<file path="config.mk">
export PLATFORM = asap7
export DESIGN_NAME = in_shift_frame_reg
export DESIGN_NICKNAME = d
export VERILOG_FILES = /design/src/rtl/in_shift_frame_reg.sv
export SDC_FILE = /design/constraint.sdc
export NUM_CORES = 2
export LEC_CHECK = 0
export ABC_AREA = 1
export BUFFER_PORTS_ARGS = -buffer_cell BUFx4_ASAP7_75t_R
export CORE_MARGIN = 1
export CORE_UTILIZATION = 45
export CORNER = BC
export CTS_BUF_LIST = BUFx4_ASAP7_75t_R
export DETAILED_ROUTE_END_ITERATION = 12
export GPL_ROUTABILITY_DRIVEN = 1
export PLACE_DENSITY = 0.7
export SLEW_MARGIN = 20
export SYNTH_ARGS = -nofsm -noshare
export SYNTH_HDL_FRONTEND = slang
export SYNTH_SLANG_ARGS = --single-unit
</file>
<file path="constraint.sdc">
# times in ps, capacitances in fF
create_clock -name Clock -period 350 [get_ports Clock]
set_input_delay 70 -clock Clock [delete_from_list [all_inputs] [get_ports Clock]]
set_output_delay 70 -clock Clock [all_outputs]
set_load 5 [all_outputs]
</file>
<file path="src/rtl/in_shift_frame_reg.sv">
// rtl/in_shift_frame_reg.sv - multi-channel serial-to-parallel frame register
// with bit-order select, continuous framing, valid/ack handoff and overrun flag.
module in_shift_frame_reg #(
  parameter int N1 = 102,
  parameter int N2 = 6,
  parameter bit MSB_FIRST = 1'b1,
  localparam int CW = $clog2(N1)
) (
  input  logic                   Clock,
  input  logic                   nReset,
  input  logic                   Start,
  input  logic                   Continuous,
  input  logic                   Stop,
  input  logic                   SelKeep,
  input  logic [N2-1:0]          In,
  output logic [N2-1:0][N1-1:0]  Out,
  output logic                   OutValid,
  input  logic                   OutAck,
  output logic                   Busy,
  output logic [CW-1:0]          BitCnt,
  output logic                   Overrun,
  input  logic                   ClrOvr
);

  typedef enum logic {IDLE, SHIFT} state_t;

  state_t                 state, state_nxt;
  logic [N2-1:0][N1-1:0]  sr, sr_nxt;
  logic                   shift_en, complete, deliver;

  always_ff @(posedge Clock or negedge nReset) begin
    if (!nReset) state <= IDLE;
    else         state <= state_nxt;
  end

  // Stop beats Start, Start beats shifting/completion.
  always_comb begin
    state_nxt = state;
    shift_en  = 1'b0;
    complete  = 1'b0;
    if (Stop) begin
      state_nxt = IDLE;
    end else if (Start) begin
      state_nxt = SHIFT;
    end else if (state == SHIFT && !SelKeep) begin
      shift_en = 1'b1;
      if (BitCnt == CW'(N1 - 1)) begin
        complete = 1'b1;
        if (!Continuous) state_nxt = IDLE;
      end
    end
    deliver = complete && (!OutValid || OutAck);
    for (int c = 0; c < N2; c++) begin
      if (MSB_FIRST) sr_nxt[c] = {sr[c][N1-2:0], In[c]};
      else           sr_nxt[c] = {In[c], sr[c][N1-1:1]};
    end
  end

  always_ff @(posedge Clock or negedge nReset) begin
    if (!nReset) begin
      sr       <= '0;
      BitCnt   <= '0;
      Out      <= '0;
      OutValid <= 1'b0;
      Overrun  <= 1'b0;
    end else begin
      if (Stop || Start) begin
        BitCnt <= '0;
      end else if (shift_en) begin
        sr     <= sr_nxt;
        BitCnt <= complete ? '0 : BitCnt + CW'(1);
      end

      // A completing frame takes the holding register in the same edge it is acked.
      if (deliver) begin
        Out      <= sr_nxt;
        OutValid <= 1'b1;
      end else if (OutValid && OutAck) begin
        OutValid <= 1'b0;
      end

      if (complete && OutValid && !OutAck) Overrun <= 1'b1;
      else if (ClrOvr)                     Overrun <= 1'b0;
    end
  end

  assign Busy = (state == SHIFT);

endmodule
</file>
<file path="asap7_excerpts/config.mk">
# From asap7/config.mk (excerpt)
# The design's config.mk overrides what is set with ?=.
export DONT_USE_CELLS          = *x1p*_ASAP7* *xp*_ASAP7*
export DONT_USE_CELLS          += SDF* ICG*
export PLACE_DENSITY ?= 0.60
export MIN_ROUTING_LAYER       ?= M2
export MIN_CLK_ROUTING_LAYER   ?= M4
export MAX_ROUTING_LAYER       ?= M7
</file>
<file path="asap7_excerpts/tech.lef">
# From asap7/lef/asap7_tech_1x_201209.lef (excerpt)
LAYER M2
  TYPE ROUTING ;
  DIRECTION HORIZONTAL ;
  WIDTH 0.018 ;
  PITCH 0.045 0.036 ;
END M2
LAYER M3
  TYPE ROUTING ;
  DIRECTION VERTICAL ;
  PITCH 0.036 ;
  WIDTH 0.018 ;
END M3
LAYER M4
  TYPE ROUTING ;
  DIRECTION HORIZONTAL ;
  PITCH 0.048 ;
  WIDTH 0.024 ;
END M4
LAYER M5
  TYPE ROUTING ;
  DIRECTION VERTICAL ;
  PITCH 0.048 ;
  WIDTH 0.024 ;
END M5
LAYER M6
  TYPE ROUTING ;
  DIRECTION HORIZONTAL ;
  PITCH 0.064 ;
  WIDTH 0.032 ;
END M6
LAYER M7
  TYPE ROUTING ;
  DIRECTION VERTICAL ;
  PITCH 0.064 ;
  WIDTH 0.032 ;
  TYPE ROUTING ;
  DIRECTION VERTICAL ;
END M7
# From asap7/lef/asap7sc7p5t_28_R_1x_220121a.lef (excerpt)
SITE asap7sc7p5t
  CLASS CORE ;
  SIZE 0.054 BY 0.270 ;
END asap7sc7p5t
</file>
<file path="asap7_excerpts/setRC.tcl">
# From asap7/setRC.tcl (excerpt)
# Resistance in kohm and capacitance in fF, per um of wire. Final timing uses extracted values instead.
set_layer_rc -layer M2 -resistance 4.62311E-02 -capacitance 1.84542E-01
set_layer_rc -layer M3 -resistance 3.63251E-02 -capacitance 1.53955E-01
set_layer_rc -layer M4 -resistance 2.03083E-02 -capacitance 1.89434E-01
set_layer_rc -layer M5 -resistance 1.93005E-02 -capacitance 1.71593E-01
set_layer_rc -layer M6 -resistance 1.18619E-02 -capacitance 1.76146E-01
set_layer_rc -layer M7 -resistance 1.25311E-02 -capacitance 1.47030E-01
set_wire_rc -signal -resistance 3.23151E-02 -capacitance 1.73323E-01
set_wire_rc -clock -resistance 5.13971E-02 -capacitance 1.44549E-01
</file>
<file path="asap7_excerpts/cells.lib">
/* Parts of the Liberty data used for synthesis and timing (excerpt, values as in the source). It
   holds, for a selection of cell families, the type with the most instances after synthesis. It
   also covers part of the worst setup path after synthesis. Some of that path's arcs have their
   delay table, with only the index points near the path's slews and loads. Units and nominal
   conditions, the same in each file, are given once. Other cells, attributes and tables are
   omitted. */
/* asap7/lib/NLDM/asap7sc7p5t_INVBUF_RVT_FF_nldm_220122.lib.gz */
library (asap7sc7p5t_INVBUF_RVT_FF_nldm_211120) {
  delay_model : table_lookup;
  capacitive_load_unit (1,ff);
  leakage_power_unit : "1pW";
  time_unit : "1ps";
  voltage_unit : "1V";
  nom_temperature : 0;
  nom_voltage : 0.77;
  operating_conditions (PVT_0P77V_0C) {
    process : 1;
    temperature : 0;
    voltage : 0.77;
  }
  lu_table_template (delay_template_7x7_x1) {
    variable_1 : input_net_transition;
    variable_2 : total_output_net_capacitance;
  }
  cell (BUFx3_ASAP7_75t_R) {
    area : 0.08748;
    pin (Y) {
      direction : output;
      function : "A";
      timing () {
        related_pin : "A";
        timing_sense : positive_unate;
        timing_type : combinational;
        cell_rise (delay_template_7x7_x1) {
          index_1 ("10, 20, 40");
          index_2 ("2.88, 5.76, 11.52, 23.04");
          values ( \
            "14.7776, 17.6644, 22.9715, 33.2555", \
            "17.495, 20.3944, 25.6585, 35.9459", \
            "21.1285, 24.0605, 29.4169, 39.6587" \
          );
        }
      }
    }
    pin (A) {
      direction : input;
      capacitance : 0.693513;
    }
  }
  cell (INVx1_ASAP7_75t_R) {
    area : 0.04374;
    leakage_power () {
      value : 32.6162;
    }
    pin (Y) {
      direction : output;
      function : "!A";
      timing () {
        related_pin : "A";
        timing_sense : negative_unate;
        timing_type : combinational;
        cell_fall (delay_template_7x7_x1) {
          index_1 ("5, 10, 20");
          index_2 ("2.88, 5.76, 11.52");
          values ( \
            "9.72935, 16.3992, 29.7051", \
            "11.3697, 17.9746, 31.2557", \
            "14.3589, 21.2492, 34.4354" \
          );
        }
      }
    }
    pin (A) {
      direction : input;
      capacitance : 0.683716;
    }
  }
}
/* asap7/lib/NLDM/asap7sc7p5t_OA_RVT_FF_nldm_211120.lib.gz */
library (asap7sc7p5t_OA_RVT_FF_nldm_211120) {
  lu_table_template (delay_template_7x7_x1) {
    variable_1 : input_net_transition;
    variable_2 : total_output_net_capacitance;
  }
  cell (OAI21x1_ASAP7_75t_R) {
    area : 0.11664;
    leakage_power () {
      value : 91.5746;
    }
    pin (Y) {
      direction : output;
      function : "(!A1 * !A2) + (!B)";
      timing () {
        related_pin : "A2";
        timing_sense : negative_unate;
        timing_type : combinational;
        cell_fall (delay_template_7x7_x1) {
          index_1 ("10, 20, 40");
          index_2 ("0.72, 1.44");
          values ( \
            "7.03989, 8.62288", \
            "8.36556, 10.1542", \
            "10.1684, 12.3779" \
          );
        }
      }
    }
    pin (A1) {
      direction : input;
      capacitance : 1.23921;
    }
    pin (A2) {
      direction : input;
      capacitance : 1.07892;
    }
    pin (B) {
      direction : input;
      capacitance : 1.37889;
    }
  }
}
/* asap7/lib/NLDM/asap7sc7p5t_SIMPLE_RVT_FF_nldm_211120.lib.gz */
library (asap7sc7p5t_SIMPLE_RVT_FF_nldm_250407) {
  lu_table_template (delay_template_7x7) {
    variable_1 : input_net_transition;
    variable_2 : total_output_net_capacitance;
  }
  cell (NAND2x1_ASAP7_75t_R) {
    area : 0.08748;
    cell_leakage_power : 73.0228;
    leakage_power () {
      value : 73.0228;
    }
    pin (Y) {
      direction : output;
      function : "(!A) + (!B)";
      timing () {
        related_pin : "A";
        timing_sense : negative_unate;
        timing_type : combinational;
        cell_rise (delay_template_7x7) {
          index_1 ("10, 20, 40");
          index_2 ("0.72, 1.44");
          values ( \
            "9.39398, 11.4082", \
            "12.2943, 14.6909", \
            "16.4925, 19.5726" \
          );
        }
      }
      timing () {
        related_pin : "B";
        timing_sense : negative_unate;
        timing_type : combinational;
        cell_rise (delay_template_7x7) {
          index_1 ("20, 40");
          index_2 ("0.72, 1.44");
          values ( \
            "10.0462, 12.84", \
            "13.3297, 16.99" \
          );
        }
      }
    }
    pin (A) {
      direction : input;
      capacitance : 1.07898;
    }
    pin (B) {
      direction : input;
      capacitance : 1.08055;
    }
  }
  cell (NAND3x1_ASAP7_75t_R) {
    area : 0.16038;
    pin (Y) {
      direction : output;
      function : "(!A) + (!B) + (!C)";
      timing () {
        related_pin : "B";
        timing_sense : negative_unate;
        timing_type : combinational;
        cell_rise (delay_template_7x7) {
          index_1 ("10, 20");
          index_2 ("0.72, 1.44");
          values ( \
            "10.8462, 12.8956", \
            "13.9325, 16.2046" \
          );
        }
      }
    }
    pin (A) {
      direction : input;
      capacitance : 1.42068;
    }
    pin (B) {
      direction : input;
      capacitance : 1.38196;
    }
    pin (C) {
      direction : input;
      capacitance : 1.33341;
    }
  }
  cell (NOR2x1_ASAP7_75t_R) {
    area : 0.08748;
    pin (Y) {
      direction : output;
      function : "(!A * !B)";
      timing () {
        related_pin : "B";
        timing_sense : negative_unate;
        timing_type : combinational;
        cell_fall (delay_template_7x7) {
          index_1 ("5, 10, 20");
          index_2 ("2.88, 5.76");
          values ( \
            "11.061, 17.8188", \
            "12.5792, 19.3799", \
            "15.6103, 22.5113" \
          );
        }
      }
    }
    pin (A) {
      direction : input;
      capacitance : 1.08944;
    }
    pin (B) {
      direction : input;
      capacitance : 1.10419;
    }
  }
}
/* asap7/lib/NLDM/asap7sc7p5t_SEQ_RVT_FF_nldm_220123.lib */
library (asap7sc7p5t_SEQ_RVT_FF_nldm_220123) {
  cell (DFFASRHQNx1_ASAP7_75t_R) {
    area : 0.37908;
    leakage_power () {
      value : 190.671;
    }
    pin (QN) {
      direction : output;
      function : "IQN";
    }
    pin (CLK) {
      direction : input;
      capacitance : 0.503152;
    }
    pin (D) {
      direction : input;
      capacitance : 0.623429;
    }
    pin (RESETN) {
      direction : input;
      capacitance : 0.802909;
    }
    pin (SETN) {
      direction : input;
      capacitance : 1.16446;
    }
    ff (IQN,IQNN) {
      clear : "!SETN";
      clocked_on : "CLK";
      next_state : "!D";
      preset : "!RESETN";
    }
  }
}
</file>
[Cells and area after synthesis, for the excerpt's cell types]
Cells by type
  INVx1: count 1233, area of all instances 53.931 µm²
  DFFASRHQNx1: count 1228, area of all instances 465.510 µm²
  NAND2x1: count 624, area of all instances 54.588 µm²
  NAND3x1: count 616, area of all instances 98.794 µm²
  OAI21x1: count 615, area of all instances 71.734 µm²
  NOR2x1: count 612, area of all instances 53.538 µm²
  BUFx3: count 112, area of all instances 9.798 µm²
  other types (19): count 922, area of all instances 79.665 µm²
  all cells: count 5962, area of all instances 887.558 µm²

[Cell delays on the worst setup path before layout]
Ideal clock, no wire load.
Launch
  kind: input to register
  arrival at the input port: 70.0 ps
Arc by arc
  NOR2x1: pins B -> Y, edge in and out rise -> fall, input transition 0.0 ps, output load 5.37 fF, cell delay 15.4 ps
  NAND2x1: pins B -> Y, edge in and out fall -> rise, input transition 32.1 ps, output load 1.38 fF, cell delay 15.1 ps
  INVx1: pins A -> Y, edge in and out rise -> fall, input transition 17.1 ps, output load 3.10 fF, cell delay 14.0 ps
  NAND3x1: pins B -> Y, edge in and out fall -> rise, input transition 18.5 ps, output load 1.27 fF, cell delay 15.2 ps
  BUFx3: pins A -> Y, edge in and out rise -> rise, input transition 19.2 ps, output load 6.35 fF, cell delay 20.7 ps
  BUFx3: pins A -> Y, edge in and out rise -> rise, input transition 16.0 ps, output load 8.47 fF, cell delay 21.8 ps
  BUFx3: pins A -> Y, edge in and out rise -> rise, input transition 20.1 ps, output load 10.78 fF, cell delay 25.0 ps
  OAI21x1: pins A2 -> Y, edge in and out rise -> fall, input transition 24.6 ps, output load 1.05 fF, cell delay 9.6 ps
  NAND2x1: pins A -> Y, edge in and out fall -> rise, input transition 16.0 ps, output load 0.62 fF, cell delay 10.8 ps
End of the path
  arrival time: 217.6 ps
  required time: 334.9 ps
  slack: 117.3 ps

==> impl_metrics.toml <==
[sta]
finalCritPeriodShare = 0.8660
slew_headroom = 0.03441
slew_violations = 0
worst_pin_slew_ps = 309.0
setup_tns_ps = 0
hold_violations = 0
min_period_ps = 303.1
fin_skew_ps = 8.114
hold_ws_ps = 16.24
fmax_mhz = 3299
rsz0062_at_grt = "false"
finalSetupViolCount = 0

[clocking]
clk_pin_slew_ps = 13
clock-sinks = 1228
postCtsHoldBufs = 27
h-tree-depth = 4
cts_tree = "done"
ctsResizeCount = 0
cts_buffer_depth = 3
clkLatencyLatePin_ps = 102
cts_setup_buffers = 0
ctsRootBufferMaster = "BUFx4"
cts_buffers = 204

[synthesis]
synth_cells = 5962
synth_comb_area_leader = "simple AND/OR/NAND/NOR gates"
synth_compound_area_frac = 0.1415
yosys.area_share.simple = 0.2348
synthAdderAreaFrac = 0
synth_common_cells = "INVx1 (1233), DFFASRHQNx1 (1228), NAND2x1 (624)"
ys_seq_elements = 1228
synth_top_cell_by_area = "DFFASRHQNx1"
synth_seq_area_share = 0.5245
syn-mean-instance-area_um2 = 0.1489
synth_area_um2 = 887.6
synth_most_common_cell = "INVx1"
ys.flop_type = "DFFASRHQNx1"
async_flop_share = 1.000
synth.area.top_cells = "DFFASRHQNx1 (52%), NAND3x1 (11%), OAI21x1 (8.1%)"
synthDistinctLibCells = 26
synth_top_area_share = 0.5245
yosys.area_share.xor_xnor = 0.0003614
synth_warnings = 1

[global_routing]
gr-total-overflow = 0
grt_pass1_wl_um = 28980
globalRouteTotalUtil = 0.1041
grt_max_degree = 111
grt_pass1_vias = 51360

[power_and_ir_drop]
peakVddDrop_v = 0.003835
leakage_nw = 503.4
p_per_area_nw_per_um2 = 9389

[drt]
drt_iter0_markers = 1640
ant_nets = 0
first_pass_iters = 7
drcViolationCount = 0
wl_m2_um = 7022
vias = 57520
wl_m3_um = 9308
route.m4.wl_um = 2011
routed_wl_um = 18900
viasPerCell = 6.840
routedWlPerCell_um = 2.248

[placed_design]
dp_cells = 8046
port_buffers = 635
hpwlAfterDp_um = 13450
place_congestion = 0.5704

[final_layout]
antenna_cells = 0
syn2layout_area_growth_pct = 17.80
fin_nets = 7884
final_cells = 8409
drive_gt1_frac = 0.1533

[setup_path]
cp.required_ps = 434
path_cells = "NOR2x1 > NAND2x2 > INVx1 > NAND3x2 > BUFx6f > BUFx24 > OAI21x1 > NAND2x1"
critPathMaxFanout = 47
cpPeakStageDelay_ps = 55
critPathKind = "flop to flop"
crit_family = "simple AND/OR/NAND/NOR gates"
critPathBufInv = 3
slowest_stage = "DFFASRHQNx1"
cp-end-kind = "flop"
worstPathArrival_ps = 388
crit_path_start_kind = "flop"

[flow_run]
maxCapViolations = 0

[floorplanning]
rows = 164
die_y_um = 46.41
die_area_um2 = 2154
fp.dieW_um = 46.41
coreArea_um2 = 1963
start_util = 0.4521
io_pins = 636

[worst_hold_path]
hp-class = "primary input to asynchronous set/reset pin"

[run_status]
status = "complete, no violations"
==> cell usage in the layout (no fill, tap or decap), types with 2 or more instances in the layout <==
| cell type | count |
|---|---|
| INVx2 | 48 |
| AND3x1 | 7 |
| INVx4 | 5 |
| BUFx24 | 7 |
| BUFx4 | 910 |
| NOR2x2 | 2 |
| AOI21x1 | 2 |
| DFFASRHQNx1 | 1228 |
| BUFx3 | 125 |
| INVx1 | 1232 |
| INVx3 | 4 |
| NAND2x1 | 623 |
| BUFx16f | 2 |
| BUFx6f | 84 |
| AND2x2 | 2 |
| XOR2x2 | 2 |
| AO21x1 | 607 |
| TIEHIx1 | 1228 |
| OAI21x1 | 615 |
| NAND3x1 | 615 |
| BUFx2 | 27 |
| NOR2x1 | 611 |
==> flip-flops by register name, indices dropped and copies added (netlist names) <==
signal and count:
BitCnt 7, Busy 1, Out 612, OutValid 1, Overrun 1, sr 606
==> worst register-to-register path, stage by stage (launching register included) <==
cell         delay [ps]
DFFASRHQNx1          55
NOR2x1               23
NAND2x2              21
INVx1                31
NAND3x2              31
BUFx6f               23
BUFx24               34
OAI21x1              56
NAND2x1              13
==> stage by stage <==
step | utilization | setup WS [ps] | power (mW) | cell area, um^2
final | 0.5326 | 46.90 | 9.817 | 1046
after global routing | 0.5326 | 25.92 | 10.18 | 1046
after detailed placement | 0.5149 | 37.73 | 5.999 | 1011
after floorplan | - | 117.4 | 5.721 | 941.2
after CTS | 0.5323 | 49.51 | 9.865 | 1045
after global placement | 0.5149 | 39.95 | 5.977 | 1011
==> metal layers <==
metal,up-vias,track usage,share of wire
M7,-,0,0
M6,0,0.0002292,0.00021
M5,6,0.02296,0.029
M4,641,0.03012,0.11
M3,3288,0.2055,0.49
M2,32769,0.2550,0.37
M1,20816,-,-
==> kinds of logic (layout without fill, tap and decap cells) <==
logic type             after synthesis  after routing
XOR/XNOR                             2              2
buffers and inverters             1638           2447
flip-flops                        1228           1228
AO/OA/AOI/OAI                     1228           1228
other                                1           1228
AND/OR/NAND/NOR                   1865           1865
==> cell type report <==
cell class | instances | area, um^2
fill | 9735 | 917.6
timing repair buffer | 880 | 93.79
clock buffer | 276 | 28.17
tie | 1228 | 53.71
inverter | 1233 | 53.96
tap | 411 | 11.98
sequential | 1228 | 465.5
multi-input combinational | 3095 | 334.5
clock inverter | 58 | 3.878
==> path summary, 6_finish.rpt <==
kind                       cells after the start  slack (ps)  endpoint     start
hold / removal                                 3          16   Out[28]    nReset
setup reg to reg                               8          47    Out[0]      Busy
setup / recovery                               8          47    Out[0]      Busy
max in group asynchronous                      4         192  Out[461]    nReset
min in group Clock                             5          18  Out[204]     In[2]
hold reg to reg                                3          45  Out[167]  Out[167]
==> power breakdown <==
| group | switching, mW | internal, mW |
|---|---|---|
| logic | 0.945 | 0.496 |
| registers | 0.417 | 4.08 |
| clock network | 1.96 | 1.91 |
Note: power is estimated with default switching activity, not from simulation.
